Note: the PDK is modified. The flow below ran on IHP SG13G2 with a modified .lib file, in which the cells' delays, pin capacitances and power were randomly rescaled. The results are therefore not those of the original IHP SG13G2. The other PDK files (.lef, .gds, wire RC) are unchanged.

`src/rtl/fetch_pkg.sv`:
```
// Shared types and defaults for the fetch PC controller slice.
// Holds the fetch FSM states, redirect sources and the redirect overwrite rule.
package fetch_pkg;

   localparam logic [31:0] RESET_PC_DEF = 32'hBFC0_0000;
   localparam logic [31:0] EXC_VEC_DEF  = 32'hBFC0_0380;

   typedef enum logic [1:0] {
      IDLE,
      ADDR,
      DATA,
      HOLD
   } fetch_state_e;

   typedef enum logic [1:0] {
      NONE,
      BR,
      ERET,
      EX
   } redir_src_e;

   typedef struct packed {
      redir_src_e  src;
      logic [31:0] target;
   } redirect_t;

   // ex/eret always win; a branch may only displace nothing or an older branch
   function automatic logic redir_overrides(input redir_src_e incoming, input redir_src_e held);
      return (incoming == EX) || (incoming == ERET) ||
             ((incoming == BR) && ((held == NONE) || (held == BR)));
   endfunction

endpackage

```
`src/rtl/fetch_pc_ctrl_if.sv`:
```
// SRAM-like instruction fetch port: req/addr handshake followed by a data return.
interface fetch_pc_ctrl_if;

   logic        inst_req;
   logic [31:0] inst_addr;
   logic        inst_addr_ok;
   logic        inst_data_ok;
   logic [31:0] inst_rdata;

   modport master (
      output inst_req,
      output inst_addr,
      input  inst_addr_ok,
      input  inst_data_ok,
      input  inst_rdata
   );

   modport slave (
      input  inst_req,
      input  inst_addr,
      output inst_addr_ok,
      output inst_data_ok,
      output inst_rdata
   );

endinterface

```
`src/rtl/redirect_arb.sv`:
```
// Redirect priority select (ex > eret > br) and the pending-redirect register.
// eff_* is the redirect that would stand after merging this cycle's request into the pending one.
module redirect_arb
   import fetch_pkg::*;
#(
   parameter logic [31:0] EXC_VEC = EXC_VEC_DEF
) (
   input  logic        clk,
   input  logic        rst,
   input  logic        br_valid,
   input  logic [31:0] br_target,
   input  logic        ex_valid,
   input  logic        eret_valid,
   input  logic [31:0] epc,
   input  logic        rec_redir,
   input  logic        clr_redir,
   output logic        redir_now,
   output logic [31:0] eff_target
);

   redirect_t cur;
   redirect_t eff;
   redirect_t pend_q;

   always_comb begin
      cur = '{src: NONE, target: '0};
      if (ex_valid) begin
         cur = '{src: EX, target: EXC_VEC};
      end else if (eret_valid) begin
         cur = '{src: ERET, target: epc + 32'd4};
      end else if (br_valid) begin
         cur = '{src: BR, target: br_target};
      end
   end

   always_comb begin
      eff = pend_q;
      if (redir_overrides(cur.src, pend_q.src)) begin
         eff = cur;
      end
   end

   always_ff @(posedge clk) begin
      if (rst) begin
         pend_q <= '{src: NONE, target: '0};
      end else if (rec_redir) begin
         pend_q <= eff;
      end else if (clr_redir) begin
         pend_q <= '{src: NONE, target: '0};
      end
   end

   assign redir_now  = (cur.src != NONE);
   assign eff_target = eff.target;

endmodule

```
`src/rtl/fetch_pc_ctrl.sv`:
```
// Fetch PC owner and instruction-port sequencer with redirect/cancel and stall hold.
// Optional FETCH_PERF_CNT_EN adds saturating redirect/discard counters.
module fetch_pc_ctrl
   import fetch_pkg::*;
#(
   parameter logic [31:0] RESET_PC = RESET_PC_DEF,
   parameter logic [31:0] EXC_VEC  = EXC_VEC_DEF
) (
   input  logic                   clk,
   input  logic                   rst,
   input  logic                   pc_wr,
   input  logic                   br_valid,
   input  logic [31:0]            br_target,
   input  logic                   ex_valid,
   input  logic                   eret_valid,
   input  logic [31:0]            epc,
   fetch_pc_ctrl_if.master        imem,
   output logic                   if_valid,
   output logic [31:0]            if_pc,
   output logic [31:0]            if_inst,
`ifdef FETCH_PERF_CNT_EN
   output logic [31:0]            perf_redirects,
   output logic [31:0]            perf_discards,
`endif
   output logic [31:0]            pc
);

   fetch_state_e state_q, state_d;
   logic [31:0]  pc_q, pc_d;
   logic [31:0]  hold_q;
   logic         cancel_q, cancel_d;
   logic         hold_load;
   logic         rec_redir;
   logic         clr_redir;
   logic         redir_now;
   logic [31:0]  eff_target;

   redirect_arb #(
      .EXC_VEC (EXC_VEC)
   ) u_arb (
      .clk        (clk),
      .rst        (rst),
      .br_valid   (br_valid),
      .br_target  (br_target),
      .ex_valid   (ex_valid),
      .eret_valid (eret_valid),
      .epc        (epc),
      .rec_redir  (rec_redir),
      .clr_redir  (clr_redir),
      .redir_now  (redir_now),
      .eff_target (eff_target)
   );

   // clr_redir marks every cycle in which a redirect target is loaded into pc
   always_comb begin
      state_d        = state_q;
      pc_d           = pc_q;
      cancel_d       = cancel_q;
      hold_load      = 1'b0;
      rec_redir      = 1'b0;
      clr_redir      = 1'b0;
      imem.inst_req  = 1'b0;
      if_valid       = 1'b0;
      if_inst        = hold_q;
      unique case (state_q)
         IDLE: begin
            state_d = ADDR;
            if (redir_now) begin
               pc_d      = eff_target;
               clr_redir = 1'b1;
            end
         end
         ADDR: begin
            imem.inst_req = 1'b1;
            if (redir_now) begin
               rec_redir = 1'b1;
               cancel_d  = 1'b1;
            end
            if (imem.inst_addr_ok) begin
               state_d = DATA;
            end
         end
         DATA: begin
            if (imem.inst_data_ok) begin
               if (cancel_q || redir_now) begin
                  pc_d      = eff_target;
                  clr_redir = 1'b1;
                  cancel_d  = 1'b0;
                  state_d   = ADDR;
               end else begin
                  if_valid = 1'b1;
                  if_inst  = imem.inst_rdata;
                  if (pc_wr) begin
                     pc_d    = pc_q + 32'd4;
                     state_d = ADDR;
                  end else begin
                     hold_load = 1'b1;
                     state_d   = HOLD;
                  end
               end
            end else if (redir_now) begin
               rec_redir = 1'b1;
               cancel_d  = 1'b1;
            end
         end
         HOLD: begin
            if (redir_now) begin
               pc_d      = eff_target;
               clr_redir = 1'b1;
               state_d   = ADDR;
            end else begin
               if_valid = 1'b1;
               if (pc_wr) begin
                  pc_d    = pc_q + 32'd4;
                  state_d = ADDR;
               end
            end
         end
         default: state_d = IDLE;
      endcase
   end

   always_ff @(posedge clk) begin
      if (rst) begin
         state_q  <= IDLE;
         pc_q     <= RESET_PC;
         cancel_q <= 1'b0;
         hold_q   <= '0;
      end else begin
         state_q  <= state_d;
         pc_q     <= pc_d;
         cancel_q <= cancel_d;
         if (hold_load) begin
            hold_q <= imem.inst_rdata;
         end
      end
   end

   assign imem.inst_addr = pc_q;
   assign if_pc          = pc_q;
   assign pc             = pc_q;

`ifdef FETCH_PERF_CNT_EN
   logic discard;
   assign discard = (state_q == DATA) && clr_redir;

   always_ff @(posedge clk) begin
      if (rst) begin
         perf_redirects <= '0;
         perf_discards  <= '0;
      end else begin
         if (clr_redir && (perf_redirects != '1)) begin
            perf_redirects <= perf_redirects + 32'd1;
         end
         if (discard && (perf_discards != '1)) begin
            perf_discards <= perf_discards + 32'd1;
         end
      end
   end
`endif

endmodule

```
`src/flat_wrapper.sv`:
```
// flat-port wrapper written by rule: the top's interface ports become plain ports
module fetch_pc_ctrl_flat import fetch_pkg::*;
#(
   parameter logic [31:0] RESET_PC = RESET_PC_DEF,
   parameter logic [31:0] EXC_VEC  = EXC_VEC_DEF
)
  (clk, rst, pc_wr, br_valid, br_target, ex_valid, eret_valid, epc, if_valid, if_pc, if_inst, pc, imem_inst_req, imem_inst_addr, imem_inst_addr_ok, imem_inst_data_ok, imem_inst_rdata);
  fetch_pc_ctrl_if imem_i ();
  input  logic clk;
  input  logic rst;
  input  logic pc_wr;
  input  logic br_valid;
  input  logic [31:0] br_target;
  input  logic ex_valid;
  input  logic eret_valid;
  input  logic [31:0] epc;
  output logic if_valid;
  output logic [31:0] if_pc;
  output logic [31:0] if_inst;
  output logic [31:0] pc;
  output wire logic [$bits(imem_i.inst_req)-1:0] imem_inst_req;
  output wire logic [$bits(imem_i.inst_addr)-1:0] imem_inst_addr;
  input wire logic [$bits(imem_i.inst_addr_ok)-1:0] imem_inst_addr_ok;
  input wire logic [$bits(imem_i.inst_data_ok)-1:0] imem_inst_data_ok;
  input wire logic [$bits(imem_i.inst_rdata)-1:0] imem_inst_rdata;
  assign imem_inst_req = imem_i.inst_req;
  assign imem_inst_addr = imem_i.inst_addr;
  assign imem_i.inst_addr_ok = imem_inst_addr_ok;
  assign imem_i.inst_data_ok = imem_inst_data_ok;
  assign imem_i.inst_rdata = imem_inst_rdata;
  fetch_pc_ctrl #(.RESET_PC(RESET_PC), .EXC_VEC(EXC_VEC)) u_core (.clk(clk), .rst(rst), .pc_wr(pc_wr), .br_valid(br_valid), .br_target(br_target), .ex_valid(ex_valid), .eret_valid(eret_valid), .epc(epc), .imem(imem_i), .if_valid(if_valid), .if_pc(if_pc), .if_inst(if_inst), .pc(pc));
endmodule
```
`config.mk`:
```
export PLATFORM = ihp-sg13g2
export DESIGN_NAME = fetch_pc_ctrl_flat
export DESIGN_NICKNAME = d
export VERILOG_FILES = /design/src/rtl/fetch_pkg.sv /design/src/rtl/fetch_pc_ctrl_if.sv /design/src/rtl/redirect_arb.sv /design/src/rtl/fetch_pc_ctrl.sv /design/src/flat_wrapper.sv
export SDC_FILE = /design/constraint.sdc
export NUM_CORES = 1
export LEC_CHECK = 0
export BUFFER_PORTS_ARGS = -buffer_cell sg13g2_buf_2
export CAP_MARGIN = 5
export CORE_MARGIN = 24
export CORE_UTILIZATION = 50
export CTS_CLUSTER_DIAMETER = 50
export DETAILED_ROUTE_END_ITERATION = 10
export GPL_TIMING_DRIVEN = 0
export HOLD_SLACK_MARGIN = 0.03
export LIB_FILES = /design/modified/sg13g2_stdcell_typ_1p20V_25C.lib
export PLACE_DENSITY = 0.86
export REMOVE_ABC_BUFFERS = 1
export SLEW_MARGIN = 5
export SYNTH_ARGS = -nofsm -noshare
export SYNTH_HDL_FRONTEND = slang
export SYNTH_SLANG_ARGS = --single-unit
export TNS_END_PERCENT = 1
```
`constraint.sdc`:
```
create_clock -name clk -period 1.4 [get_ports clk]
set_input_delay 0.14 -clock clk [delete_from_list [all_inputs] [get_ports clk]]
set_output_delay 0.14 -clock clk [all_outputs]
set_load 0.01 [all_outputs]
```
`ihp-sg13g2_excerpts/config.mk`:
```
# Some lines of ihp-sg13g2/config.mk
# A value set with ?= is a default, which the design's own settings replace.
export DONT_USE_CELLS += \
sg13g2_lgcp_1 \
sg13g2_sighold \
sg13g2_slgcp_1 \
sg13g2_dfrbp_2
export CORE_MARGIN ?= 17.5
export PLACE_DENSITY ?= 0.65
export MIN_ROUTING_LAYER    ?= Metal2
export MAX_ROUTING_LAYER    ?= Metal5
```
`ihp-sg13g2_excerpts/tech.lef`:
```
# Some lines of ihp-sg13g2/lef/sg13g2_tech.lef
LAYER Metal1
  TYPE ROUTING ;
  DIRECTION HORIZONTAL ;
  PITCH 0.42 ;
  WIDTH 0.16 ;
END Metal1
LAYER Metal2
  TYPE ROUTING ;
  DIRECTION VERTICAL ;
  PITCH 0.48 ;
  WIDTH 0.20 ;
END Metal2
LAYER Metal3
  TYPE ROUTING ;
  DIRECTION HORIZONTAL ;
  PITCH 0.42 ;
  WIDTH 0.20 ;
END Metal3
LAYER Metal4
  TYPE ROUTING ;
  DIRECTION VERTICAL ;
  PITCH 0.48 ;
  WIDTH 0.20 ;
END Metal4
LAYER Metal5
  TYPE ROUTING ;
  DIRECTION HORIZONTAL ;
  PITCH 0.42 ;
  WIDTH 0.20 ;
END Metal5
# Some lines of ihp-sg13g2/lef/sg13g2_stdcell.lef
SITE CoreSite
  CLASS CORE ;
  SIZE 0.48 BY 3.78 ;
END CoreSite
```
`ihp-sg13g2_excerpts/setRC.tcl`:
```
# Some lines of ihp-sg13g2/setRC.tcl
# kohm/um and pF/um, for estimates until the routed wires are extracted.
set_layer_rc -layer Metal2 -resistance 2.53519E-03 -capacitance 1.69121E-04
set_layer_rc -layer Metal3 -resistance 1.54329E-03 -capacitance 1.82832E-04
set_layer_rc -layer Metal4 -resistance 6.31424E-04 -capacitance 1.66454E-04
set_layer_rc -layer Metal5 -resistance 6.84051E-04 -capacitance 8.57431E-05
set_wire_rc -signal -resistance 2.07259E-03 -capacitance 1.73072E-04
set_wire_rc -clock -resistance 2.48603E-03 -capacitance 1.44812E-04
```
`ihp-sg13g2_excerpts/modified/cells.lib`:
```
/* Modified .lib (not the original IHP SG13G2 values) */
/* Excerpt of the modified library that the flow read. Cells: for some kinds of gate, the type with
   the most instances after synthesis of the first run. Some cells of the worst setup path after
   synthesis of the first run are included. Delay tables are given for some arcs of that path, cut
   to the rows and columns near its slews and loads. The other tables are samples, cut to their
   first index points. Everything else is left out. */
/* /design/modified/sg13g2_stdcell_typ_1p20V_25C.lib (modified) */
library (sg13g2_stdcell_typ_1p20V_25C) {
  delay_model : table_lookup;
  capacitive_load_unit (1,pf);
  leakage_power_unit : "1pW";
  time_unit : "1ns";
  voltage_unit : "1V";
  input_threshold_pct_fall : 50;
  input_threshold_pct_rise : 50;
  nom_voltage : 1.2;
  output_threshold_pct_fall : 50;
  output_threshold_pct_rise : 50;
  slew_lower_threshold_pct_fall : 20;
  slew_lower_threshold_pct_rise : 20;
  slew_upper_threshold_pct_fall : 80;
  slew_upper_threshold_pct_rise : 80;
  power_lut_template (POWER_7x7ds1) {
    variable_1 : input_transition_time;
    variable_2 : total_output_net_capacitance;
  }
  lu_table_template (TIMING_DELAY_7x7ds1) {
    variable_1 : input_net_transition;
    variable_2 : total_output_net_capacitance;
  }
  power_lut_template (passive_POWER_7x1ds1) {
    variable_1 : input_transition_time;
  }
  cell (sg13g2_a21oi_1) {
    area : 9.072;
    cell_leakage_power : 60.6728;
    pin (Y) {
      direction : "output";
      function : "!((A1*A2)+B1)";
    }
    pin (A1) {
      direction : "input";
      capacitance : 0.00244128;
    }
    pin (A2) {
      direction : "input";
      capacitance : 0.00247009;
    }
    pin (B1) {
      direction : "input";
      capacitance : 0.00233141;
    }
  }
  cell (sg13g2_a21oi_2) {
    area : 14.5152;
    pin (Y) {
      direction : "output";
      function : "!((A1*A2)+B1)";
      timing () {
        related_pin : "A2";
        timing_sense : negative_unate;
        timing_type : combinational;
        cell_rise (TIMING_DELAY_7x7ds1) {
          index_1 ("0.0186, 0.0966");
          index_2 ("0.001, 0.0468");
          values ( \
            "0.0453859, 0.165293", \
            "0.0699083, 0.194782" \
          );
        }
      }
    }
    pin (A1) {
      direction : "input";
      capacitance : 0.00470856;
    }
    pin (A2) {
      direction : "input";
      capacitance : 0.00492503;
    }
    pin (B1) {
      direction : "input";
      capacitance : 0.00456849;
    }
  }
  cell (sg13g2_and2_1) {
    area : 9.072;
    cell_leakage_power : 119.721;
    pin (X) {
      direction : "output";
      function : "(A*B)";
    }
    pin (A) {
      direction : "input";
      capacitance : 0.00216118;
    }
    pin (B) {
      direction : "input";
      capacitance : 0.0021557;
    }
  }
  cell (sg13g2_and4_1) {
    area : 14.5152;
    pin (X) {
      direction : "output";
      function : "(A*B*C*D)";
      timing () {
        related_pin : "B";
        timing_sense : positive_unate;
        timing_type : combinational;
        cell_rise (TIMING_DELAY_7x7ds1) {
          index_1 ("0.0966, 0.174");
          index_2 ("0.001, 0.0234");
          values ( \
            "0.098939, 0.151543", \
            "0.113753, 0.167278" \
          );
        }
      }
      timing () {
        related_pin : "C";
        timing_sense : positive_unate;
        timing_type : combinational;
        cell_rise (TIMING_DELAY_7x7ds1) {
          index_1 ("0.0186, 0.0966");
          index_2 ("0.001, 0.0234");
          values ( \
            "0.0854765, 0.137902", \
            "0.103311, 0.155918" \
          );
        }
      }
    }
    pin (A) {
      direction : "input";
      capacitance : 0.0020143;
    }
    pin (B) {
      direction : "input";
      capacitance : 0.00212142;
    }
    pin (C) {
      direction : "input";
      capacitance : 0.00211751;
    }
    pin (D) {
      direction : "input";
      capacitance : 0.00212428;
    }
  }
  cell (sg13g2_buf_1) {
    area : 7.2576;
    cell_leakage_power : 59.5712;
    pin (X) {
      direction : "output";
      function : "A";
    }
    pin (A) {
      direction : "input";
      capacitance : 0.00251236;
    }
  }
  cell (sg13g2_buf_4) {
    area : 14.5152;
    pin (X) {
      direction : "output";
      function : "A";
      timing () {
        related_pin : "A";
        timing_sense : positive_unate;
        timing_type : combinational;
        cell_fall (TIMING_DELAY_7x7ds1) {
          index_1 ("0.0186, 0.0966");
          index_2 ("0.001, 0.0936, 0.156");
          values ( \
            "0.0636935, 0.129179, 0.1653", \
            "0.101842, 0.168356, 0.204637" \
          );
        }
      }
    }
    pin (A) {
      direction : "input";
      capacitance : 0.00410939;
    }
  }
  cell (sg13g2_dfrbpq_1) {
    area : 48.9888;
    cell_leakage_power : 229.732;
    pin (Q) {
      direction : "output";
      function : "IQ";
      timing () {
        related_pin : "CLK";
        timing_sense : non_unate;
        timing_type : rising_edge;
        cell_rise (TIMING_DELAY_7x7ds1) {
          index_1 ("0.0186, 0.0966");
          index_2 ("0.0234, 0.039");
          values ( \
            "0.21934, 0.262223", \
            "0.257105, 0.300103" \
          );
        }
      }
    }
    pin (CLK) {
      direction : "input";
      capacitance : 0.00240962;
      internal_power () {
        rise_power (passive_POWER_7x1ds1) {
          index_1 ("0.0186, 0.0966");
          values ( \
            "0.0143608, 0.0138587" \
          );
        }
      }
    }
    pin (D) {
      direction : "input";
      capacitance : 0.00123507;
    }
    pin (RESET_B) {
      direction : "input";
      capacitance : 0.00442539;
    }
    ff (IQ,IQN) {
      clear : "RESET_B'";
      clocked_on : "CLK";
      next_state : "D";
    }
  }
  cell (sg13g2_inv_1) {
    area : 5.4432;
    cell_leakage_power : 47.2524;
    pin (Y) {
      direction : "output";
      function : "!(A)";
      timing () {
        related_pin : "A";
        timing_sense : negative_unate;
        timing_type : combinational;
        cell_rise (TIMING_DELAY_7x7ds1) {
          index_1 ("0.0186, 0.0966");
          index_2 ("0.001, 0.0234");
          values ( \
            "0.0164518, 0.0679175", \
            "0.0318667, 0.101903" \
          );
        }
      }
    }
    pin (A) {
      direction : "input";
      capacitance : 0.00332624;
    }
  }
  cell (sg13g2_mux2_1) {
    area : 18.144;
    cell_leakage_power : 201.998;
    pin (X) {
      direction : "output";
      function : "(!S*A0)+(S*A1)";
      timing () {
        related_pin : "A0";
        timing_sense : positive_unate;
        timing_type : combinational;
        cell_rise (TIMING_DELAY_7x7ds1) {
          index_1 ("0.0186, 0.0966");
          index_2 ("0.001, 0.0234, 0.039");
          values ( \
            "0.0769849, 0.1458, 0.189055", \
            "0.111591, 0.18073, 0.22408" \
          );
        }
      }
      internal_power () {
        related_pin : "S";
        rise_power (POWER_7x7ds1) {
          index_1 ("0.0186, 0.0966, 0.174");
          index_2 ("0.001, 0.0234");
          values ( \
            "0.00798756, 0.00832249", \
            "0.00790718, 0.00822512", \
            "0.00787972, 0.00813536" \
          );
        }
      }
    }
    pin (A0) {
      direction : "input";
      capacitance : 0.00225225;
    }
    pin (A1) {
      direction : "input";
      capacitance : 0.00233653;
    }
    pin (S) {
      direction : "input";
      capacitance : 0.00409075;
    }
  }
  cell (sg13g2_nand2_1) {
    area : 7.2576;
    cell_leakage_power : 36.5605;
    pin (Y) {
      direction : "output";
      function : "!(A*B)";
      internal_power () {
        related_pin : "B";
        rise_power (POWER_7x7ds1) {
          index_1 ("0.0186, 0.0966");
          index_2 ("0.001, 0.0234");
          values ( \
            "0.00141943, 0.00152679", \
            "0.00130842, 0.00142773" \
          );
        }
      }
    }
    pin (A) {
      direction : "input";
      capacitance : 0.00265506;
    }
    pin (B) {
      direction : "input";
      capacitance : 0.00273987;
    }
  }
  cell (sg13g2_nand4_1) {
    area : 10.8864;
    pin (Y) {
      direction : "output";
      function : "!(A*B*C*D)";
      timing () {
        related_pin : "B";
        timing_sense : negative_unate;
        timing_type : combinational;
        cell_fall (TIMING_DELAY_7x7ds1) {
          index_1 ("0.0186, 0.0966");
          index_2 ("0.001, 0.0234");
          values ( \
            "0.0413095, 0.144535", \
            "0.0563206, 0.16311" \
          );
        }
      }
    }
    pin (A) {
      direction : "input";
      capacitance : 0.00264135;
    }
    pin (B) {
      direction : "input";
      capacitance : 0.00276951;
    }
    pin (C) {
      direction : "input";
      capacitance : 0.00278674;
    }
    pin (D) {
      direction : "input";
      capacitance : 0.00275939;
    }
  }
  cell (sg13g2_nor2_1) {
    area : 7.2576;
    cell_leakage_power : 58.8757;
    pin (Y) {
      direction : "output";
      function : "!(A+B)";
      timing () {
        related_pin : "A";
        timing_sense : negative_unate;
        timing_type : combinational;
        cell_rise (TIMING_DELAY_7x7ds1) {
          index_1 ("0.0186, 0.0966");
          index_2 ("0.001, 0.0234, 0.039");
          values ( \
            "0.0255882, 0.105479, 0.160245", \
            "0.0400225, 0.124464, 0.179414" \
          );
        }
      }
    }
    pin (A) {
      direction : "input";
      capacitance : 0.00273661;
    }
    pin (B) {
      direction : "input";
      capacitance : 0.00262715;
    }
  }
  cell (sg13g2_o21ai_1) {
    area : 9.072;
    cell_leakage_power : 68.3856;
    pin (Y) {
      direction : "output";
      function : "!((A1+A2)*B1)";
      timing () {
        related_pin : "A1";
        timing_sense : negative_unate;
        timing_type : combinational;
        cell_rise (TIMING_DELAY_7x7ds1) {
          index_1 ("0.0186, 0.0966, 0.174");
          index_2 ("0.001, 0.0234");
          values ( \
            "0.046789, 0.156539", \
            "0.0667438, 0.179222", \
            "0.0797188, 0.198635" \
          );
        }
      }
    }
    pin (A1) {
      direction : "input";
      capacitance : 0.00273096;
    }
    pin (A2) {
      direction : "input";
      capacitance : 0.00270589;
    }
    pin (B1) {
      direction : "input";
      capacitance : 0.0025998;
    }
  }
  cell (sg13g2_or2_1) {
    area : 9.072;
    cell_leakage_power : 96.5118;
    pin (X) {
      direction : "output";
      function : "(A+B)";
    }
    pin (A) {
      direction : "input";
      capacitance : 0.00278969;
    }
    pin (B) {
      direction : "input";
      capacitance : 0.00259575;
    }
  }
  cell (sg13g2_or4_1) {
    area : 14.5152;
    pin (X) {
      direction : "output";
      function : "(A+B+C+D)";
      timing () {
        related_pin : "D";
        timing_sense : positive_unate;
        timing_type : combinational;
        cell_fall (TIMING_DELAY_7x7ds1) {
          index_1 ("0.0186, 0.0966");
          index_2 ("0.001, 0.0234");
          values ( \
            "0.106945, 0.172854", \
            "0.126598, 0.192776" \
          );
        }
      }
    }
    pin (A) {
      direction : "input";
      capacitance : 0.00292427;
    }
    pin (B) {
      direction : "input";
      capacitance : 0.00282178;
    }
    pin (C) {
      direction : "input";
      capacitance : 0.00278476;
    }
    pin (D) {
      direction : "input";
      capacitance : 0.00269199;
    }
  }
  cell (sg13g2_tiehi) {
    area : 7.2576;
    cell_leakage_power : 45.2916;
    pin (L_HI) {
      direction : "output";
      function : "1";
    }
  }
  cell (sg13g2_xnor2_1) {
    area : 14.5152;
    cell_leakage_power : 112.965;
    pin (Y) {
      direction : "output";
      function : "!(A^B)";
      timing () {
        related_pin : "A";
        timing_sense : non_unate;
        timing_type : combinational;
        cell_rise (TIMING_DELAY_7x7ds1) {
          index_1 ("0.0186, 0.0966");
          index_2 ("0.001, 0.0234, 0.039");
          values ( \
            "0.0375333, 0.128626, 0.190679", \
            "0.0565371, 0.150822, 0.213127" \
          );
        }
      }
    }
    pin (A) {
      direction : "input";
      capacitance : 0.00685858;
    }
    pin (B) {
      direction : "input";
      capacitance : 0.00620774;
    }
  }
}
```
# results with the modified .lib
==> Word-level counts from Yosys, hierarchy flattened <==
Index checks and enable logic that the tools add are counted.
{ "op_classes": {"addsub": 2, "multipliers": 0, "div_mod_pow": 0, "magnitude_cmp": 0, "n_eq_ne": 13, "n_shift": 0, "n_mux": 41, "bitwise": 0, "reduce_logical": 16} }
{ "ops": {"columns": ["operator", "n"], "rows": [
  ["$mux W32", 8],
  ["$mux W34", 5],
  ["$pmux W32 S3", 1],
  ["$add A32 B3 Y32 const B", 2],
  ["$mux W33", 1],
  ["$mux W1", 15],
  ["$mux W2", 6],
  ["$eq A2 B2 Y1 const B", 4],
  ["$pmux W1 S2", 4],
  ["$pmux W2 S4", 1],
  ["$eq A2 B1 Y1 const B", 3],
  ["$ne A2 B2 Y1 const B", 3],
  ["$ne A3 B2 Y1 const B", 2],
  ["$reduce_and A3 Y1", 2],
  ["$reduce_bool A2 Y1", 3],
  ["$logic_not A2 Y1", 2],
  ["$logic_or A1 B1 Y1", 4],
  ["$reduce_and A2 Y1", 2],
  ["$reduce_bool A3 Y1", 1],
  ["$ne A2 B1 Y1 const B", 1],
  ["$reduce_or A2 Y1", 1],
  ["$logic_and A1 B1 Y1", 1]
]} }
{ "totals": {"ff_bits": 101, "latchBits": 0, "ramBits": 0, "mem_bits_ro": 0, "in_bits": 104, "out_inout_bits": 130, "word_cells": 78, "n_memories": 0} }

==> Logic depth before layout (Yosys ltp) <==
Gate-level depths: netlist of the first run.
{ "depth": {"word_depth": 10, "ltp_mapped": 10} }

==> Hierarchy <==
Synthesis of the first run repeated with hierarchy kept, for this count alone.
{ "unflattened": {"cells_unflattened": 899, "hier_area_um2": 12848.6} }
{ "modules_own_cells": {"columns": ["mod", "instances", "cells_each", "area_per_inst_um2"], "rows": [
  ["fetch_pc_ctrl", 1, 534, 7879.8],
  ["redirect_arb", 1, 365, 4968.8]
]} }

==> Least setup slack after synthesis of the first run <==
OpenSTA, ideal clock, no wires.
{ "synth_path": {"kind": "register to register", "from": "reg u_core.pc_q[3], in the netlist u_core.if_pc[3]", "to": "reg u_core.pc_q[31], in the netlist u_core.if_pc[31]", "t_arrival_ns": 1.007, "required_time_ns": 1.285, "setup_slack_ns": 0.278, "path_stages_with_launch": 10, "n_path_buf": 3, "period_less_slack_ns": 1.122, "path_cell_list": "dfrbpq_1 > and4_1 > buf_8 > and4_1 > buf_8 > nand4_1 > buf_4 > or4_1 > a21oi_2 > a21o_1"} }
{ "synth_between": {"elab_chain_len": 5, "elab_cells_between_ends": 6, "classes_between": "add/sub (1); mux (5)"} }
{ "synth_rtl": {"columns": ["element", "line_no", "rtl"], "rows": [
  ["start, declared", "fetch_pc_ctrl.sv:29", "logic [31:0] pc_q, pc_d;"],
  ["start signal, assigned", "fetch_pc_ctrl.sv:131", "pc_q <= pc_d;"],
  ["$add A32 B3 Y32 *", "fetch_pc_ctrl.sv:94, fetch_pc_ctrl.sv:114", null],
  ["$mux W32 *", "fetch_pc_ctrl.sv:93, fetch_pc_ctrl.sv:113", null],
  ["$mux W32", "fetch_pc_ctrl.sv:85", "if (cancel_q || redir_now) begin"],
  ["$mux W32", "fetch_pc_ctrl.sv:84", "if (imem.inst_data_ok) begin"],
  ["$pmux W32 S3 *", "fetch_pc_ctrl.sv:65", "unique case (state_q)"]
]} }
Mark *: on every way between the ends. The rest lies on a longest branch, timed or not. The select of a mux whose other input is x is not followed.
A chain may end at the register's enable or synchronous reset.

==> Worst setup path in the final report of the first run <==
{ "layout_path": {"from": "reg u_core.state_q[0]", "to": "reg u_core.u_arb.pend_q[20] (netlist name)"} }
{ "layout_between": {"elab_chain_len": 4, "elab_cells_between_ends": 9, "classes_between": "eq/ne (3); mux (3); reduce/logical (3)"} }
{ "layout_rtl": {"columns": ["element", "line_no", "rtl"], "rows": [
  ["start, declared", "fetch_pc_ctrl.sv:28", "fetch_state_e state_q, state_d;"],
  ["start signal, assigned", "fetch_pc_ctrl.sv:130", "state_q <= state_d;"],
  ["$eq A2 B2 Y1 / $logic_not A2 Y1 (equally long branches)", "fetch_pc_ctrl.sv:65", null],
  ["$reduce_or A2 Y1 (no line)", null, null],
  ["$pmux W1 S2", "fetch_pc_ctrl.sv:65", null],
  ["$reduce_bool A2 Y1 (no line)", null, null],
  ["end signal, assigned", "redirect_arb.sv:45", "pend_q <= '{src: NONE, target: '0};"],
  ["end signal, assigned", "redirect_arb.sv:49", "pend_q <= '{src: NONE, target: '0};"],
  ["end, declared", "redirect_arb.sv:23", "redirect_t pend_q;"]
]} }
Parallel ways exist; a longest one is shown, timed or not.

==> The excerpt's cells in the synthesized netlist of the first run <==
{ "synth_cells_by_type": {"columns": ["lib_cell", "n", "total_area_um2"], "rows": [
  ["nand2_1", 120, 870.9],
  ["buf_1", 103, 747.5],
  ["dfrbpq_1", 100, 4898.9],
  ["a21oi_1", 85, 771.1],
  ["mux2_1", 61, 1106.8],
  ["o21ai_1", 54, 489.9],
  ["nor2_1", 54, 391.9],
  ["nand4_1", 28, 304.8],
  ["and2_1", 24, 217.7],
  ["inv_1", 19, 103.4],
  ["xnor2_1", 17, 246.8],
  ["or2_1", 10, 90.7],
  ["buf_4", 8, 116.1],
  ["and4_1", 7, 101.6],
  ["or4_1", 6, 87.1],
  ["a21oi_2", 4, 58.1],
  ["tiehi", 1, 7.3],
  ["other types (16)", 231, 2564.7],
  ["total", 932, 13175.3]
]} }

==> Cell delays on the worst setup path before layout of the first run <==
OpenSTA, ideal clock, no wires.
{ "synth_launch": {"kind": "register to register", "launch_clock_arrival_ns": 0.0000} }
{ "synth_path_arcs": {"columns": ["lib_cell", "arc", "edge_in_out", "input_slew_ns", "load_cap_pF", "arc_delay_ns"], "rows": [
  ["dfrbpq_1", "CLK to Q", "rise to rise", 0.0000, 0.0285, 0.2244],
  ["and4_1", "B to X", "rise to rise", 0.1224, 0.0097, 0.1244],
  ["buf_8", "A to X", "rise to rise", 0.0414, 0.0130, 0.0730],
  ["and4_1", "C to X", "rise to rise", 0.0216, 0.0097, 0.1064],
  ["buf_8", "A to X", "rise to rise", 0.0413, 0.0277, 0.0790],
  ["nand4_1", "B to Y", "rise to fall", 0.0288, 0.0039, 0.0569],
  ["buf_4", "A to X", "fall to fall", 0.0509, 0.0154, 0.0897],
  ["or4_1", "D to X", "fall to fall", 0.0285, 0.0048, 0.1208],
  ["a21oi_2", "A2 to Y", "fall to rise", 0.0365, 0.0022, 0.0542],
  ["a21o_1", "A1 to X", "rise to rise", 0.0328, 0.0012, 0.0783]
]} }
{ "synth_path_end": {"t_arrival_ns": 1.0071, "required_time_ns": 1.2854, "setup_slack_ns": 0.2784} }

# results with the modified .lib
==> results.sh, run 1 <==
export IMPL_switching_share_pct=18.01
export IMPL_wire_per_inst_um=32.17
export IMPL_ys_seq_area_share_pct=37.18
export IMPL_max_freq_ghz=0.6994
export IMPL_coreArea_sq_mm=0.02576
export IMPL_cp_max_fo=8
export IMPL_die_area_sq_mm=0.04424
export IMPL_drc=0
export IMPL_finClkSkew_ns=0.003972
export IMPL_num_vias=8226
export IMPL_syn_area_per_cell_sq_um=14.14
export IMPL_internal_power_w=0.007368
export IMPL_n_tap_cell=0
export IMPL_cp_start_kind="flop"
export IMPL_grt_util_metal4_pct=1.477
export IMPL_worstPathArrival_ns=1.64
export IMPL_end_kind="flop"
export IMPL_area_delta_synth_final_pct=30.24
export IMPL_syn_area_sq_mm=0.01318
export IMPL_rrSetupSlack_ns=-0.03
export IMPL_worstSkewPairLatency_ns=0.32
export IMPL_drv_fanout=1
export IMPL_hold_path_class="primary input to flop"
export IMPL_worstMarginPinSlew_ns=0.2863
export IMPL_fin_ws_ns=-0.02985
export IMPL_cts_num_sinks=100
export IMPL_relSlewSlack_pct=88.58
export IMPL_finalHoldViolations=0
export IMPL_grt_use_metal2_pct=29.64
export IMPL_setup_violations=22
export IMPL_layout_drive_gt1_share_pct=23.34
export IMPL_rows=42
export IMPL_p_seq_share_pct=58.7
export IMPL_ys_warn_count=1
export IMPL_drv_cap=0
export IMPL_path_clk_slew_ns=0.03
export IMPL_status="complete, but fails checks"
export IMPL_grt_max_degree=17
export IMPL_power_switching_w=0.001619
export IMPL_initial_core_util_pct=51.16
export IMPL_layout_cells_most_common_list="buf_2, nand2_1, tiehi"
export IMPL_grt_pass1_vias=7796
export IMPL_place_inst=1216
export IMPL_die_x_um=210.3
export IMPL_yosysUniqueCellTypes=33
export IMPL_p_leak_nw=470.3
export IMPL_ys_ff_latch=100
export IMPL_stdcell_count=1281
export IMPL_globalplace_congestion=0.6200
export IMPL_wl_um=41210
export IMPL_violations="fanout limit, setup timing"
export IMPL_grt_antenna_before_repair=0
export IMPL_grt_pass1_wl_um=59440
export IMPL_crit_required_ns=1.61
export IMPL_fin_crit_sh_pct=102.1
export IMPL_yosys_most_used_dff="dfrbpq_1"
export IMPL_io_pins=234
export IMPL_vdd_drop_max_mv=15.02
export IMPL_cts_buffer_depth=2
export IMPL_place_ws_ns=-0.8571
export IMPL_initialDrtViolationCount=681
export IMPL_use_metal3_pct=17.91
export IMPL_comb_power_share_pct=12.5
export IMPL_cts_tree="built"
export IMPL_synthCells=932
export IMPL_grt_busiest_layer="Metal2"
export IMPL_die_h_um=210.3
export IMPL_viasPerCell=6.422
export IMPL_fill_cells=1200
export IMPL_worst_hold_slack_ns=0.05220
export IMPL_postRouteAntennaNets=0
export IMPL_placed_area_sq_mm=0.01544
export IMPL_hpwl_um=31010
export IMPL_antenna_cells=0
export IMPL_layout_commonest_cell="buf_2"
export IMPL_fin_area_sq_mm=0.01716
export IMPL_total_power_w=0.008988
export IMPL_crit_type="flop to flop"
export IMPL_cts_root_buffer="buf_8"
export IMPL_powerDensity_mw_per_mm2=523.8
export IMPL_clockPowerShare_pct=28.8
export IMPL_grt_overflow=0
export IMPL_firstDrtPassIters=5
export IMPL_cts_htree_levels=4
export IMPL_grt_setup_unrepaired="true"
export IMPL_port_buffers=233
export IMPL_nNetsFinal=1375
export IMPL_min_period_ns=1.430
export IMPL_track_usage_pct=11.90
export IMPL_cts_buffers=17
export IMPL_maxSlewViolCount=0
==> what timing repair did <==
item | 4_1_cts | 5_1_grt
pin swaps | 4 | 4
hold buffers | 33 | 1
endpoints found under the setup margin | 123 | 86
setup buffers | 3 | 0
gates cloned | 0 | 0
resized for setup | 41 | 26
hold endpoints to repair | 34 | 1
==> power by group through the flow <==
stage	combinational (W)	sequential, W	clock (W)
after global routing	0.00121	0.00529	0.00272
after floorplan	0.000412	0.00535	0
after global placement	0.000883	0.00533	0
after detailed placement	0.000982	0.00532	0
after CTS	0.00107	0.00528	0.00261
final	0.00112	0.00528	0.00259
==> area by class of cell <==
type,instances,area (sq um),area share [%]
Clock buffer,29,836.4,4.874
Inverter,19,103.4,0.6027
Multi-Input combinational cell,670,6938,40.43
Sequential cell,100,4901,28.56
Tie cell,100,725.8,4.229
Timing Repair Buffer,363,3656,21.30
==> critical path, cell delays in order (launching register included) <==
cell	delay, ns
dfrbpq_2	0.20
buf_8	0.09
nand2b_1	0.05
nand3_1	0.12
buf_4	0.14
buf_2	0.13
a221oi_1	0.18
buf_2	0.16
buf_4	0.13
a21oi_2	0.04
nor2b_1	0.04
a21o_1	0.05
==> metal layers <==
| metal | wire length (um) | vias to the layer above |
|---|---|---|
| Metal4 | 3838 | 13 |
| Metal3 | 17640 | 502 |
| Metal5 | 103 | - |
| Metal2 | 19630 | 3826 |
| Metal1 | - | 3885 |
==> Yosys cell counts (27+ instances only) <==
library cell	instances	share of area, %
a21oi_1	85	5.9
nor3_1	28	1.9
nand4_1	28	2.3
a21o_1	27	2.6
buf_1	103	5.7
nor2_1	54	3.0
dfrbpq_1	100	37
mux2_1	61	8.4
o21ai_1	54	3.7
nand3_1	47	3.2
nand2_1	120	6.6
==> cells by family (layout without fill, tap and decap cells) <==
logic type | Yosys count | after routing | synth area share [%]
simple gates | 377 | 377 | 25.34
compound gates | 211 | 211 | 16.46
buf+inv | 161 | 411 | 10.25
flops | 100 | 100 | 37.18
mux | 61 | 61 | 8.400
xor+xnor | 21 | 21 | 2.314
other cells | 1 | 100 | 0.05509
==> stage by stage <==
step                      setup TNS [ns]  util [%]
after global routing              -3.968     66.62
after global placement            -82.47     57.31
after detailed placement          -60.11     59.96
after floorplan                   -4.269         -
final                            -0.3008     66.62
after CTS                     -0.0003330     66.00
==> worst paths after layout <==
path / start / endpoint / cells past startpoint
min reg2reg: u_core.u_arb.pend_q[30]$_SDFFE_PP0P_ / u_core.u_arb.pend_q[30]$_SDFFE_PP0P_ / 2
max: u_core.state_q[0]$_SDFFE_PP0P_ / u_core.u_arb.pend_q[20]$_SDFFE_PP0P_ / 11
max reg2reg: u_core.state_q[0]$_SDFFE_PP0P_ / u_core.u_arb.pend_q[20]$_SDFFE_PP0P_ / 11
min: br_target[28] / u_core.u_arb.pend_q[28]$_SDFFE_PP0P_ / 5
==> sequential cells by signal, indices dropped and copies added, names as in the netlist <==
| name | cells |
|---|---|
| u_core.hold_q | 32 |
| u_core.u_arb.pend_q | 33 |
| u_core.if_pc | 32 |
| u_core.state_q | 2 |
| u_core.cancel_q | 1 |
No activity file was read; power rests on OpenSTA's default activity.
==> run 2, diff against run 1 <==
Settings changed: CORE_MARGIN 24 to 20.
# results with the modified .lib
==> run 2 against run 1 <==
  * The flow finishes with violations (fanout limit)
  * Largest cell class unchanged
  * Routed wire length fell by 1.6%
  * Clock power about the same
  * Worst hold slack lost 0.00071 ns
  * Die area is 7.5% lower
  * Combinational power is essentially flat
  * Core utilization down 0.18 points
  * Global-route usage grew 0.93 points
  * Clock skew is 0.0054 ns higher
  * Register-to-register slack improved by 0.10 ns
  * Sequential share of layout area rose by 0.18 points
  * Critical path depth is 5 lower
  * Largest power group unchanged
  * Cell area decreased by 0.56%
  * Critical endpoint is now if_inst[13]
==> results.sh, run 2 (same netlist as run 1, synthesis figures left out) <==
export IMPL_worstMarginPinSlew_ns=0.2667
export IMPL_setup_violations=0
export IMPL_grt_pass1_vias=7959
export IMPL_hold_path_class="primary input to flop"
export IMPL_cts_tree="built"
export IMPL_cp_startpoint="u_core.state_q[1]$_SDFFE_PP0P_"
export IMPL_crit_family="buffers and inverters"
export IMPL_finalHoldViolations=0
export IMPL_worst_hold_slack_ns=0.05149
export IMPL_vdd_drop_max_mv=13.89
export IMPL_crit_path_max_incr_delay_ns=0.20
export IMPL_grt_setup_unrepaired="true"
export IMPL_fin_crit_sh_pct=96.47
export IMPL_die_x_um=202.3
export IMPL_top_register="u_core.u_arb.pend_q"
export IMPL_layout_drive_gt1_share_pct=22.41
export IMPL_grt_pass1_wl_um=59730
export IMPL_fin_ws_ns=0.04948
export IMPL_n_tap_cell=0
export IMPL_wire_per_inst_um=31.57
export IMPL_layout_commonest_cell="buf_2"
export IMPL_min_period_ns=1.351
export IMPL_cts_root_buffer="buf_8"
export IMPL_crit_chain="buf_8 -> nand3_1 -> buf_8 -> buf_4 -> mux2_1 -> buf_2"
export IMPL_port_buffers=233
export IMPL_worstPathArrival_ns=1.21
export IMPL_p_leak_nw=461.3
export IMPL_globalplace_congestion=0.6199
export IMPL_die_area_sq_mm=0.04094
export IMPL_wl_um=40570
export IMPL_die_h_um=202.3
export IMPL_crit_slowest_cell="dfrbpq_2"
export IMPL_rows=42
export IMPL_worstSkewPairLatency_ns=0.32
export IMPL_firstDrtPassIters=5
export IMPL_finClkSkew_ns=0.009409
export IMPL_nNetsFinal=1379
export IMPL_total_power_w=0.008978
export IMPL_cts_htree_levels=4
export IMPL_violations="fanout limit"
export IMPL_initial_core_util_pct=51.31
export IMPL_num_vias=8435
export IMPL_largest_reg_flops=33
export IMPL_crit_top_cell="buf_8"
export IMPL_grt_overflow=0
export IMPL_crit_type="flop to output pin"
export IMPL_coreArea_sq_mm=0.02568
export IMPL_layout_cells_most_common_list="buf_2, nand2_1, tiehi"
export IMPL_area_delta_synth_final_pct=29.51
export IMPL_cts_buffers=17
export IMPL_drc=0
export IMPL_worstHoldStart="br_target[28]"
export IMPL_crit_reg2reg_launch="u_core.state_q[0]$_SDFFE_PP0P_"
export IMPL_initialDrtViolationCount=806
export IMPL_fill_cells=1251
export IMPL_powerDensity_mw_per_mm2=526.1
export IMPL_cp_max_fo=8
export IMPL_antenna_cells=0
export IMPL_grt_max_degree=17
export IMPL_drv_fanout=1
export IMPL_crit_required_ns=1.26
export IMPL_hpwl_um=30430
export IMPL_postRouteAntennaNets=0
export IMPL_io_pins=234
export IMPL_metal2_length_um=20140
export IMPL_cts_num_sinks=100
export IMPL_drv_cap=0
export IMPL_cp_start_kind="flop"
export IMPL_wl_metal4_um=3526
export IMPL_status="complete, but fails checks"
export IMPL_routed_wl_metal3_um=16700
export IMPL_max_freq_ghz=0.7405
export IMPL_end_kind="output pin"
export IMPL_track_usage_pct=12.83
export IMPL_grt_antenna_before_repair=0
export IMPL_critPathBufInv=4
export IMPL_relSlewSlack_pct=89.36
export IMPL_maxSlewViolCount=0
export IMPL_path_clk_slew_ns=0.03
export IMPL_viasPerCell=6.564
export IMPL_cts_buffer_depth=2
export IMPL_place_ws_ns=-0.6426
## run 2: area by class of cell
cell class	count	area [sq um]	area share [%]
clock buffer	29	836.4	4.902
sequential	100	4904	28.74
timing repair buffer	367	3567	20.90
multi-input combinational	670	6927	40.60
tie	100	725.8	4.253
inverter	19	103.4	0.6061
## run 2: worst min-delay path: cells and delay by family
kind                   cells  cell delay [ns]
AOI/OAI and AO/OA          1             0.04
buffers and inverters      1             0.06
and+or+nand+nor            3             0.11
## run 2: report_power, final
group	switching (W)	total [W]	internal, W
clock	0.000902	0.00259	0.00169
combinational	0.000626	0.00111	0.000480
sequential	0.0000887	0.00528	0.00519
## run 2: path summary, 6_finish.rpt
| path | to | slack, ns | cells after the start |
|---|---|---|---|
| worst max-delay path | if_inst[13] | 0.05 | 6 |
| worst min-delay path | u_core.u_arb.pend_q[28]$_SDFFE_PP0P_ | 0.05 | 5 |
| worst max register to register | u_core.u_arb.pend_q[25]$_SDFFE_PP0P_ | 0.07 | 9 |
| worst min register to register | u_core.u_arb.pend_q[30]$_SDFFE_PP0P_ | 0.25 | 2 |
## run 2: layer usage
| metal | up-vias | track usage [%] | share of wire (%) |
|---|---|---|---|
| Metal1 | 3897 | - | - |
| Metal2 | 3953 | 33.73 | 50 |
| Metal3 | 555 | 18.60 | 41 |
| Metal4 | 30 | 0.8368 | 8.7 |
| Metal5 | - | 0 | 0.50 |
## run 2: stage by stage
step / std cells / instance area [sq um] / TNS (ns) / util, %
2_1_floorplan: 889 / 12650 / -4.269 / -
3_3_place_gp: 1122 / 14760 / -82.47 / 57.48
3_5_place_dp: 1216 / 15440 / -28.28 / 60.14
4_1_cts: 1281 / 16910 / 0 / 65.85
5_1_grt: 1285 / 17060 / -0.06293 / 66.45
6_report: 1285 / 17060 / 0 / 66.45
## run 2: what timing repair did
action,CTS,global route
hold buffers,33,0
setup endpoints to repair,63,63
gates resized for setup,25,26
endpoints found under the hold margin,34,0
setup buffers,3,5
pin swaps,2,4
==> run 3, diff against run 2 <==
==> constraint.sdc (replaced) <==
create_clock -name clk -period 1.4 [get_ports clk]
set_input_delay 0.14 -clock clk [delete_from_list [all_inputs] [get_ports clk]]
set_output_delay 0.14 -clock clk [all_outputs]
set_load 0.005 [all_outputs]
# results with the modified .lib
==> run 3 against run 2 <==
  * The run still ends with fanout limit unresolved
  * Total power down 0.34%
  * Cell count barely moved
  * Sequential power is essentially flat
  * Worst hold slack improved by 0.0038 ns
  * Fmax fell by 1.3%
  * Critical path depth unchanged
  * Worst setup slack worse by 0.018 ns
  * Global-route usage barely moved
  * Core utilization increased by 0.15 points
  * Non-clock buffer count grew 1
  * Cell area up 0.22%
  * Clock-buffer cell count unchanged
  * Largest cell class unchanged
  * Highest routed layer unchanged
==> results.sh, run 3 (same netlist as run 1, synthesis figures left out) <==
export IMPL_drv_fanout=1
export IMPL_cp_max_fo=8
export IMPL_crit_top_cell="buf_8"
export IMPL_grt_max_degree=17
export IMPL_wl_um=40560
export IMPL_crit_type="flop to output pin"
export IMPL_cts_buffers=17
export IMPL_rows=42
export IMPL_relSlewSlack_pct=89.83
export IMPL_wire_per_inst_um=31.54
export IMPL_nNetsFinal=1380
export IMPL_globalplace_congestion=0.6199
export IMPL_cts_htree_levels=4
export IMPL_fin_area_sq_mm=0.01710
export IMPL_maxSlewViolCount=0
export IMPL_crit_chain="buf_8 -> nand3_1 -> buf_8 -> buf_4 -> mux2_1 -> buf_2"
export IMPL_n_tap_cell=0
export IMPL_track_usage_pct=12.84
export IMPL_drv_cap=0
export IMPL_crit_slowest_cell="dfrbpq_2"
export IMPL_coreArea_sq_mm=0.02568
export IMPL_violations="fanout limit"
export IMPL_p_leak_nw=461.2
export IMPL_cts_buffer_depth=2
export IMPL_viasPerCell=6.498
export IMPL_top_register="u_core.u_arb.pend_q"
export IMPL_routed_wl_metal3_um=16820
export IMPL_die_area_sq_mm=0.04094
export IMPL_port_buffers=233
export IMPL_worstMarginPinSlew_ns=0.2551
export IMPL_layout_drive_gt1_share_pct=22.55
export IMPL_area_delta_synth_final_pct=29.80
export IMPL_crit_path_max_incr_delay_ns=0.20
export IMPL_die_h_um=202.3
export IMPL_num_vias=8357
export IMPL_max_freq_ghz=0.7307
export IMPL_min_period_ns=1.369
export IMPL_initialDrtViolationCount=781
export IMPL_fin_crit_sh_pct=97.75
export IMPL_cts_tree="built"
export IMPL_postRouteAntennaNets=0
export IMPL_cp_start_kind="flop"
export IMPL_cts_num_sinks=100
export IMPL_finClkSkew_ns=0.01023
export IMPL_grt_overflow=0
export IMPL_total_power_w=0.008947
export IMPL_setup_tns_final_ns=0
export IMPL_crit_family="buffers and inverters"
export IMPL_layout_commonest_cell="buf_2"
export IMPL_place_inst=1216
export IMPL_setup_violations=0
export IMPL_grt_pass1_wl_um=59760
export IMPL_stdcell_count=1286
export IMPL_critPathBufInv=4
export IMPL_metal2_length_um=20070
export IMPL_wl_metal4_um=3551
export IMPL_antenna_cells=0
export IMPL_powerDensity_mw_per_mm2=523.1
export IMPL_grt_antenna_before_repair=0
export IMPL_die_x_um=202.3
export IMPL_largest_reg_flops=33
export IMPL_hold_path_class="primary input to flop"
export IMPL_end_kind="output pin"
export IMPL_fill_cells=1238
export IMPL_status="complete, but fails checks"
export IMPL_placed_area_sq_mm=0.01544
export IMPL_hpwl_um=30430
export IMPL_top_layer="Metal5"
export IMPL_grt_pass1_vias=7943
export IMPL_finalHoldViolations=0
export IMPL_cts_root_buffer="buf_8"
export IMPL_layout_cells_most_common_list="buf_2, nand2_1, tiehi"
export IMPL_fin_ws_ns=0.03146
export IMPL_crit_required_ns=1.26
export IMPL_grt_setup_unrepaired="true"
export IMPL_place_ws_ns=-0.6426
export IMPL_firstDrtPassIters=5
export IMPL_worstSkewPairLatency_ns=0.32
export IMPL_drc=0
export IMPL_io_pins=234
export IMPL_path_clk_slew_ns=0.03
export IMPL_initial_core_util_pct=51.31
export IMPL_vdd_drop_max_mv=8.076
export IMPL_worstPathArrival_ns=1.23
run 3: cell types whose count changed in the layout (fill, tap and decap cells not counted):
cell,delta
buf_8,+2
a21oi_1,-1
a21oi_2,+1
buf_4,-1
run 3: what timing repair did:
action,4_1_cts,5_1_grt
hold buffers,33,0
pin swaps,2,4
endpoints found under the hold margin,34,0
endpoints found under the setup margin,63,62
setup buffers,3,6
gates resized for setup,26,29
run 3: layout make-up:
| cell class | instances | area (sq um) | share of cell area, % |
|---|---|---|---|
| Sequential cell | 100 | 4904 | 28.68 |
| Clock buffer | 29 | 836.4 | 4.891 |
| Inverter | 19 | 103.4 | 0.6047 |
| Tie cell | 100 | 725.8 | 4.244 |
| Multi-Input combinational cell | 670 | 6933 | 40.54 |
| Timing Repair Buffer | 368 | 3600 | 21.05 |
run 3: path summary, 6_finish.rpt:
kind / depth (start not counted) / slack [ns] / from / end
max reg2reg: 9 / 0.07 / u_core.u_arb.pend_q[33]$_SDFFE_PP0P_ / u_core.if_pc[2]$_SDFFE_PP0P_
max: 6 / 0.03 / u_core.state_q[1]$_SDFFE_PP0P_ / if_inst[13]
min: 5 / 0.06 / br_target[28] / u_core.u_arb.pend_q[28]$_SDFFE_PP0P_
min reg2reg: 2 / 0.25 / u_core.u_arb.pend_q[30]$_SDFFE_PP0P_ / u_core.u_arb.pend_q[30]$_SDFFE_PP0P_
run 3: per-layer routing:
layer | track usage, % | vias to the layer above
Metal1 | - | 3894
Metal2 | 33.83 | 3919
Metal3 | 18.59 | 532
Metal5 | 0 | -
Metal4 | 0.7939 | 12
run 3: power by group:
part	internal, W	switching (W)
clock network	0.00169	0.000904
logic	0.000481	0.000591
registers	0.00519	0.0000887
total	0.00736	0.00158
run 3: worst reg2reg max path, stage by stage (launching register included):
cell and delay, ns:
dfrbpq_1 0.18, nor2b_1 0.04, buf_1 0.16, buf_2 0.19, o21ai_1 0.09, buf_1 0.17
o21ai_1 0.15, mux2_1 0.14, a22oi_1 0.06, nor2_1 0.03
run 3: per-stage QoR:
stage	hold WS [ns]	utilization [%]
floorplan	0.1860	-
global placement	0.2345	57.48
detailed placement	0.2407	60.14
finish	0.05534	66.60
CTS	0.03783	65.87
global route	0.03455	66.60
